### src/rtl/ofs_plat_host_chan_rd_tag_tracker.sv
// PCIe read-tag tracker between the AFU read-request path and the TLP generator.
// Each legal AFU read gets the lowest free PCIe tag. Per-line completions are
// matched back to the AFU tag and emitted with a line index and a last flag.
module ofs_plat_host_chan_rd_tag_tracker #(
    parameter int unsigned NUM_TAGS          = 64,
    parameter int unsigned AFU_TAG_WIDTH     = 16,
    parameter int unsigned MAX_LINES         = 4,
    parameter int unsigned PAYLOAD_LINE_SIZE = 512,
    localparam int unsigned TAG_W            = $clog2(NUM_TAGS),
    localparam int unsigned LC_W             = $clog2(MAX_LINES) + 1,
    localparam int unsigned IDX_W            = (MAX_LINES > 1) ? $clog2(MAX_LINES) : 1
) (
    input  logic                         clk,
    input  logic                         reset_n,

    input  logic                         req_valid,
    output logic                         req_ready,
    input  logic [AFU_TAG_WIDTH-1:0]     req_afu_tag,
    input  logic [LC_W-1:0]              req_line_count,
    input  logic [63:0]                  req_addr,

    output logic                         tlp_valid,
    input  logic                         tlp_ready,
    output logic [TAG_W-1:0]             tlp_tag,
    output logic [LC_W-1:0]              tlp_line_count,
    output logic [63:0]                  tlp_addr,

    input  logic                         cpl_valid,
    output logic                         cpl_ready,
    input  logic [TAG_W-1:0]             cpl_tag,
    input  logic [PAYLOAD_LINE_SIZE-1:0] cpl_payload,

    output logic                         rsp_valid,
    input  logic                         rsp_ready,
    output logic [AFU_TAG_WIDTH-1:0]     rsp_afu_tag,
    output logic [IDX_W-1:0]             rsp_line_idx,
    output logic                         rsp_last,
    output logic [PAYLOAD_LINE_SIZE-1:0] rsp_payload,

    output logic [TAG_W:0]               busy_tags,
    output logic                         err_bad_len,
    output logic                         err_unexp_cpl
);

    localparam int unsigned RX_W   = IDX_W + 1;
    localparam int unsigned CMP_W  = (LC_W > RX_W) ? LC_W : RX_W;
    localparam int unsigned BUSY_W = TAG_W + 1;

    // Per-tag tracking state
    logic [NUM_TAGS-1:0]      in_use_q;
    logic [AFU_TAG_WIDTH-1:0] afu_tag_q    [NUM_TAGS];
    logic [LC_W-1:0]          line_count_q [NUM_TAGS];
    logic [RX_W-1:0]          rx_count_q   [NUM_TAGS];

    // Output registers
    logic                         tlp_valid_q,      tlp_valid_d;
    logic [TAG_W-1:0]             tlp_tag_q,        tlp_tag_d;
    logic [LC_W-1:0]              tlp_line_count_q, tlp_line_count_d;
    logic [63:0]                  tlp_addr_q,       tlp_addr_d;
    logic                         rsp_valid_q,      rsp_valid_d;
    logic [AFU_TAG_WIDTH-1:0]     rsp_afu_tag_q,    rsp_afu_tag_d;
    logic [IDX_W-1:0]             rsp_line_idx_q,   rsp_line_idx_d;
    logic                         rsp_last_q,       rsp_last_d;
    logic [PAYLOAD_LINE_SIZE-1:0] rsp_payload_q,    rsp_payload_d;
    logic [BUSY_W-1:0]            busy_q,           busy_d;
    logic                         err_bad_len_q,    err_bad_len_d;
    logic                         err_unexp_cpl_q,  err_unexp_cpl_d;

    // Request-side decode
    logic              any_free;
    logic [TAG_W-1:0]  alloc_tag;
    logic              tlp_slot_free;
    logic              req_fire;
    logic              len_ok;
    logic              do_alloc;
    logic              do_bad_len;

    // Completion-side decode
    logic              cpl_fire;
    logic              cpl_hit;
    logic              cpl_miss;
    logic [RX_W-1:0]   cur_rx;
    logic [LC_W-1:0]   cur_lc;
    logic              cpl_last;
    logic              do_free;

    assign any_free      = ~&in_use_q;
    assign tlp_slot_free = !tlp_valid_q || tlp_ready;
    assign req_ready     = any_free && tlp_slot_free;
    assign req_fire      = req_valid && req_ready;
    assign len_ok        = (req_line_count != '0) && (req_line_count <= LC_W'(MAX_LINES));
    assign do_alloc      = req_fire && len_ok;
    assign do_bad_len    = req_fire && !len_ok;

    assign cpl_ready = !rsp_valid_q || rsp_ready;
    assign cpl_fire  = cpl_valid && cpl_ready;
    assign cpl_hit   = cpl_fire && in_use_q[cpl_tag];
    assign cpl_miss  = cpl_fire && !in_use_q[cpl_tag];
    assign cur_rx    = rx_count_q[cpl_tag];
    assign cur_lc    = line_count_q[cpl_tag];
    assign cpl_last  = (CMP_W'(cur_rx) + CMP_W'(1)) == CMP_W'(cur_lc);
    assign do_free   = cpl_hit && cpl_last;

    // Lowest-index free tag from the start-of-cycle occupancy
    always_comb begin
        alloc_tag = '0;
        for (int i = int'(NUM_TAGS) - 1; i >= 0; i--) begin
            if (!in_use_q[TAG_W'(i)]) begin
                alloc_tag = TAG_W'(i);
            end
        end
    end

    // Next-state for the TLP/response output registers, occupancy count and error flags
    always_comb begin
        tlp_valid_d      = tlp_valid_q;
        tlp_tag_d        = tlp_tag_q;
        tlp_line_count_d = tlp_line_count_q;
        tlp_addr_d       = tlp_addr_q;
        rsp_valid_d      = rsp_valid_q;
        rsp_afu_tag_d    = rsp_afu_tag_q;
        rsp_line_idx_d   = rsp_line_idx_q;
        rsp_last_d       = rsp_last_q;
        rsp_payload_d    = rsp_payload_q;
        busy_d           = busy_q + BUSY_W'(do_alloc) - BUSY_W'(do_free);
        err_bad_len_d    = err_bad_len_q || do_bad_len;
        err_unexp_cpl_d  = err_unexp_cpl_q || cpl_miss;

        if (do_alloc) begin
            tlp_valid_d      = 1'b1;
            tlp_tag_d        = alloc_tag;
            tlp_line_count_d = req_line_count;
            tlp_addr_d       = req_addr;
        end else if (tlp_ready) begin
            tlp_valid_d      = 1'b0;
        end

        if (cpl_hit) begin
            rsp_valid_d    = 1'b1;
            rsp_afu_tag_d  = afu_tag_q[cpl_tag];
            rsp_line_idx_d = IDX_W'(cur_rx);
            rsp_last_d     = cpl_last;
            rsp_payload_d  = cpl_payload;
        end else if (rsp_ready) begin
            rsp_valid_d    = 1'b0;
        end
    end

    // Output, counter and error-flag registers
    always_ff @(posedge clk or negedge reset_n) begin
        if (!reset_n) begin
            tlp_valid_q      <= 1'b0;
            tlp_tag_q        <= '0;
            tlp_line_count_q <= '0;
            tlp_addr_q       <= '0;
            rsp_valid_q      <= 1'b0;
            rsp_afu_tag_q    <= '0;
            rsp_line_idx_q   <= '0;
            rsp_last_q       <= 1'b0;
            rsp_payload_q    <= '0;
            busy_q           <= '0;
            err_bad_len_q    <= 1'b0;
            err_unexp_cpl_q  <= 1'b0;
        end else begin
            tlp_valid_q      <= tlp_valid_d;
            tlp_tag_q        <= tlp_tag_d;
            tlp_line_count_q <= tlp_line_count_d;
            tlp_addr_q       <= tlp_addr_d;
            rsp_valid_q      <= rsp_valid_d;
            rsp_afu_tag_q    <= rsp_afu_tag_d;
            rsp_line_idx_q   <= rsp_line_idx_d;
            rsp_last_q       <= rsp_last_d;
            rsp_payload_q    <= rsp_payload_d;
            busy_q           <= busy_d;
            err_bad_len_q    <= err_bad_len_d;
            err_unexp_cpl_q  <= err_unexp_cpl_d;
        end
    end

    // Per-tag table: allocation targets a free tag, completion a busy one, so they never collide
    always_ff @(posedge clk or negedge reset_n) begin
        if (!reset_n) begin
            in_use_q <= '0;
            for (int i = 0; i < int'(NUM_TAGS); i++) begin
                afu_tag_q[i]    <= '0;
                line_count_q[i] <= '0;
                rx_count_q[i]   <= '0;
            end
        end else begin
            if (do_alloc) begin
                in_use_q[alloc_tag]     <= 1'b1;
                afu_tag_q[alloc_tag]    <= req_afu_tag;
                line_count_q[alloc_tag] <= req_line_count;
                rx_count_q[alloc_tag]   <= '0;
            end
            if (cpl_hit) begin
                rx_count_q[cpl_tag] <= cur_rx + RX_W'(1);
                if (cpl_last) begin
                    in_use_q[cpl_tag] <= 1'b0;
                end
            end
        end
    end

    assign tlp_valid      = tlp_valid_q;
    assign tlp_tag        = tlp_tag_q;
    assign tlp_line_count = tlp_line_count_q;
    assign tlp_addr       = tlp_addr_q;
    assign rsp_valid      = rsp_valid_q;
    assign rsp_afu_tag    = rsp_afu_tag_q;
    assign rsp_line_idx   = rsp_line_idx_q;
    assign rsp_last       = rsp_last_q;
    assign rsp_payload    = rsp_payload_q;
    assign busy_tags      = busy_q;
    assign err_bad_len    = err_bad_len_q;
    assign err_unexp_cpl  = err_unexp_cpl_q;

endmodule

### config.mk
export PLATFORM = asap7
export DESIGN_NAME = ofs_plat_host_chan_rd_tag_tracker
export DESIGN_NICKNAME = d
export VERILOG_FILES = /design/src/rtl/ofs_plat_host_chan_rd_tag_tracker.sv
export SDC_FILE = /design/constraint.sdc
export NUM_CORES = 2
export LEC_CHECK = 0
export BUFFER_PORTS_ARGS = -buffer_cell BUFx2_ASAP7_75t_R
export CAP_MARGIN = 20
export CORE_MARGIN = 0.5
export CORE_UTILIZATION = 25
export CORNER = BC
export CTS_BUF_LIST = BUFx8_ASAP7_75t_R
export DETAILED_ROUTE_END_ITERATION = 6
export PLACE_DENSITY = 0.39
export REMOVE_ABC_BUFFERS = 1
export SLEW_MARGIN = 15
export SYNTH_ARGS = -nofsm -noshare
export SYNTH_HDL_FRONTEND = slang
export SYNTH_SLANG_ARGS = --single-unit
export TNS_END_PERCENT = 30
### constraint.sdc
# times in ps, capacitances in fF
create_clock -name clk -period 606 [get_ports clk]
set_input_delay 60.6 -clock clk [delete_from_list [all_inputs] [get_ports clk]]
set_output_delay 60.6 -clock clk [all_outputs]
set_load 2 [all_outputs]
# == Yosys cells after proc, flatten, opt, wreduce, memory -nomap -nowiden ==
# Index checks and enable logic that the tools add are counted.
# totals
reg_bits,2087
latch_bits,0
ramBits,0
romBits,0
inputBits,607
output_inout_bits,617
word_cells,316
memories,0
# op_classes
addsub,3
n_mul,0
div,0
magnitude_cmp,9
eq_ne,1
shifts,0
mux,65
n_bitwise,7
reduce_logical,26
# ops
cell,n
$bwmux 1024,1
$bwmux 192,2
$mux 192,2
$and 192x192->192,1
$mux 64,3
$not 192->192,1
$mux 6,29
$bmux 16 s6,1
$demux 16 s6,1
$and 64x64->64,1
$not 64->64,1
$or 64x64->64,1
$reduce_and 64->1,1
$mux 16,3
$bmux 3 s6,2
$demux 3 s6,2
$mux 3,6
$mux 5,3
$ge 7x7->1 const B,2
$lt 6x7->1 const B,2
$lt 7x1->1 const B,2
$not 6->7,2
$logic_and 1x1->1,13
$demux 1 s6,2
12 further kinds,27

# == Longest topological paths before layout ==
# depth
ltp_word,42
mapped_depth,18
depth_no_buf,15

# == Least setup slack after synthesis ==
# Ideal clock, no wire load.
# synth_timing
kind,input to register
from,input cpl_tag[1]
to,"register busy_q[6], in the netlist busy_tags[6]"
setup_time_ps,14.7
arrival_time_ps,429.3
required_time_ps,591.3
slack_ps,162.0
path_stages,18
path_buffers,3
path_cell_list,BUFx3 -> NOR2x2 -> NAND2x2 -> BUFx6f -> BUFx4f -> OAI22x1 -> OR4x1 -> AO21x1 -> OR5x1 -> OR5x1 -> OAI21x1 -> OA21x2 -> XNOR2x2 -> NOR2x1 -> FAx1 -> AND4x1 -> AO21x1 -> XNOR2x2
# synth_between
elab_chain_cells,8
word_cells_on_any_way,14
classes_between,add/sub: 2; eq/ne: 1; mux: 8; bitwise: 1; reduce/logical: 2
# synth_lines
item,line_no,source
from (decl),30,"input logic [TAG_W-1:0] cpl_tag,"
$not 6->7 (not written as such),"99, 100",
$bmux 3 s6,99,assign cur_rx = rx_count_q[cpl_tag];
$mux 3 (not written as such) (2 in a row),99,
$add 3x1->3,101,assign cpl_last = (CMP_W'(cur_rx) + CMP_W'(1)) == CMP_W'(cur_lc);
$eq 3x3->1,101,
$logic_and 1x1->1 (*),102,assign do_free = cpl_hit && cpl_last;
$sub 7x1->7 (*),125,busy_d = busy_q + BUSY_W'(do_alloc) - BUSY_W'(do_free);
named net busy_d[6],65,"logic [BUSY_W-1:0] busy_q, busy_d;"
to (signal assigned),174,busy_q <= busy_d;
to (decl),65,
# Mark *: on every way through the listed nets, which the timed path passes. The rest lies on a longest branch. The select of a mux whose other input is x is not followed.
# A chain may end at the register's enable or synchronous reset.

# == Worst setup path in the final report ==
# layout_timing
from,input cpl_tag[2]
to,"register rsp_payload_q[335], in the netlist rsp_payload[335]"
# layout_between
elab_chain_cells,3
# layout_lines
item,line_no,source
$bmux 1 s6,97,assign cpl_hit = cpl_fire && in_use_q[cpl_tag];
$mux 1 (not written as such),97,
$logic_and 1x1->1,97,
to (signal assigned),173,rsp_payload_q <= rsp_payload_d;
to (decl),64,"logic [PAYLOAD_LINE_SIZE-1:0] rsp_payload_q, rsp_payload_d;"
# No other way between the ends. The select of a mux whose other input is x is not followed.

==> run metrics <==
number of global-route vias before repair=between 70,000 and 80,000; CTS Root Cell=BUFx8; synth warn=1; DP Worst Slack=30.7 ps; final hold violation count=0; setup tns final=0 ps; DR vias=roughly 87,000; die area=0.00421 mm^2; Post CTS Setup Buffer Count=0; Syn Area/Cell=0.154 um^2; final setup fails=0; clock sink count=approximately 1,500; DRC Markers=0; WL/cell=3.11 um; Post-synth ARST share=100%; First DRT Iteration DRCs=approximately 1,800; Synth-to-Final Area Change=36.0%; share of cells above drive strength 1=44.7%; worst hold stages=2; worst-skew pair later-pin latency=102 ps; TritonCTS clock tree=done; period utilisation layout=between 80 and 90%; Cell Count Post-Placement=9,678; cells along the critical path=BUFx2 > INVx1 > BUFx3 > OR3x4 > OA22x2 > AND4x1 > OAI22x1 > AO221x1 > OR3x1 > AND3x4 > BUFx6f > BUFx16f > AND2x2 > BUFx2 > AO21x1 > BUFx2; crit end category=register; sequential area share after synthesis=a little over half; Final ANT Viol Nets=0; VDD IR max=2.81 mV; Critical Path AT=about 600 ps; largest net degree at the start of global routing=100; chip width=64.9 um; number of max-cap violations=0; fillers=20,000; Crit Path Max Fanout=84; Initial Utilization=25.1%; total track usage=10.4%; slowest stage delay, CP=between 40 and 50 ps; H-tree depth=4; Syn Std Cell Area=0.00102 mm^2; RSZ-0062 raised after global routing=no; CP max-delay cell=OR3x4; drt total wl=~38 mm; Worst EP required=698 ps; top_reg_cell synth=DFFASRHQNx1; Fin Hold WS=about 14 ps; Num CTS Buffers=195; Slew HR=9.90%; final net count=~12,000; R2R cell count=11; Final min period=approximately 510 ps; worst min-delay path category=input port to register; IO Count=1,224; critical path type=input port to register; PD cells=10,300 mW/mm^2; Max Slew Vio Count=0; Clock Tree Buf Depth=4; cells after synthesis=between 6,000 and 7,000; status=completed; Clock transition at path regs=11 ps; area leader, netlist=DFFASRHQNx1; setup ws final=99.1 ps; first-pass GRT wire length=approximately 52 mm; Area contributors post-synth=DFFASRHQNx1, AO21x1, OA21x2; Least-Margin Pin Slew=288 ps; Yosys reg bits=1,478; Startpoint Class=input port; gr ovfl total=0; Leak=725 nW; drt via density=7.11; IO Port Bufs=1,222; Die H=64.9 um; Routability Congestion=0.579; DR pass1 iterations=4; ANT cells=0; cell mode on critical path=BUFx2; share of the synthesized area in the top cell type=54.8%; final HPWL from detailed placement=25.1 mm; Fin Clk Skew=8.23 ps; Core Region=0.00407 mm^2; Site Rows=236; CTS Hold Buffers Added=2,007; Yosys cell types=44; Layout Cells excl Fill=12,300; maximum clock frequency=between 1.5 and 2 GHz
==> layout make-up <==
cell class / instances / area, um^2 / area share (%)
Clock inverter: 79 / 4.74 / 0.341
Tap cell: 710 / 20.7 / 1.49
Tie cell: 1479 / 64.7 / 4.66
Sequential cell: 1478 / 560 / 40.3
Multi-Input combinational cell: 3894 / 389 / 28.0
Inverter: 723 / 31.7 / 2.28
Clock buffer: 259 / 45.3 / 3.26
Timing Repair Buffer: 3647 / 273 / 19.7
==> synthesized netlist by cell type (3+ instances only) <==
master	instances
NOR2x1	377
AO22x1	34
AOI22x1	24
OAI21x1	10
AO21x1	880
BUFx3	38
OR2x2	45
OA22x2	77
OR5x1	6
INVx1	722
AND2x2	541
AOI21x1	45
AND2x4	5
NAND2x1	468
OA211x2	20
OAI22x1	296
OR3x1	96
AO31x2	18
XNOR2x2	11
AO32x1	101
BUFx6f	7
BUFx2	502
AND4x1	48
AND3x1	125
DFFASRHQNx1	1478
AO221x1	8
OA31x2	11
OR4x1	141
AOI221x1	3
BUFx4f	3
NAND3x1	4
OA21x2	481
AND5x1	5
NAND2x2	4
==> placed cells by master, fill, tap and decap left out, drive strengths merged <==
cell          n
AND2        546
AND3        125
AND4         48
AND5          6
AO21        880
AO211         2
AO22         34
AO221         8
AO31         18
AO32        101
AOI21        45
AOI211        2
AOI22        24
AOI221        3
BUF        3906
CKINVDC       2
DFFASRHQN  1478
FA            1
INV         800
NAND2       472
NAND3         5
NOR2        379
NOR3          1
OA21        481
OA211        20
OA22         77
OA31         11
OAI21        10
OAI22       296
OR2          45
OR3          96
OR4         141
OR5           6
TIEHI      1478
TIELO         1
XNOR2        11
==> metal layers <==
metal,wire (um),global-route usage (%),vias to the layer above
M1,-,-,30200
M4,3480,2.71,1274
M7,0,0,-
M3,17800,20.6,5222
M5,1790,2.84,5
M2,15100,25.0,50500
M6,18,0,0
==> power breakdown <==
| part | internal [mW] | leakage, nW | switching, mW |
|---|---|---|---|
| Sequential | 5.02 | 181 | 0.705 |
| Clock | 1.96 | 41.7 | 1.48 |
| Combinational | 2.66 | 503 | 2.49 |
==> per-stage QoR <==
| step | total power [mW] | util (%) | instance area (um^2) |
|---|---|---|---|
| floorplan | 9.15 | - | 1040 |
| global placement | 10.2 | 28.9 | 1170 |
| detailed placement | 10.2 | 28.9 | 1170 |
| CTS | 14.3 | 33.7 | 1370 |
| global route | 14.8 | 34.2 | 1390 |
| finish | 14.3 | 34.2 | 1390 |
==> state kept, by name, summed over array words and instances (netlist names) <==
signal / count
rx_count_q: 192
err_unexp_cpl: 1
rsp_valid: 1
busy_tags: 7
afu_tag_q: 512
tlp_valid: 1
in_use_q: 64
tlp_addr: 64
rsp_last: 1
rsp_line_idx: 2
tlp_tag: 5
tlp_line_count: 3
line_count_q: 96
err_bad_len: 1
rsp_afu_tag: 16
rsp_payload: 512
==> worst max-delay path: cells and delay by family <==
kind / cells / cell delay, ps
simple gates: 5 / 193
buf+inv: 7 / 157
compound gates: 4 / 81
==> path summary, 6_finish.rpt <==
check	start	endpoint	slack (ps)
max	cpl_tag[2]	rsp_payload[335]	99
min	req_afu_tag[12]	afu_tag_q[812]	14
max reg2reg	in_use_q[12]	afu_tag_q[946]	100
min reg2reg	err_bad_len	err_bad_len	38
max in group asynchronous	reset_n	rsp_payload[230]	441
min in group asynchronous	reset_n	rsp_payload[499]	20
==> logic make-up (layout without fill, tap and decap cells) <==
kind of cell             after synthesis  in the layout  share of synthesized area (%)
XOR/XNOR                              11             11                          0.173
adder cells (fa/ha/maj)                1              1                         0.0200
AND/OR/NAND/NOR                     1870           1870                           16.5
AO/OA/AOI/OAI                       2012           2012                           21.4
flip-flops                          1478           1478                           54.8
buffers and inverters               1273           4708                           7.14
other                                  2           1479                        0.00856
Power figures use the tool's default switching activity.
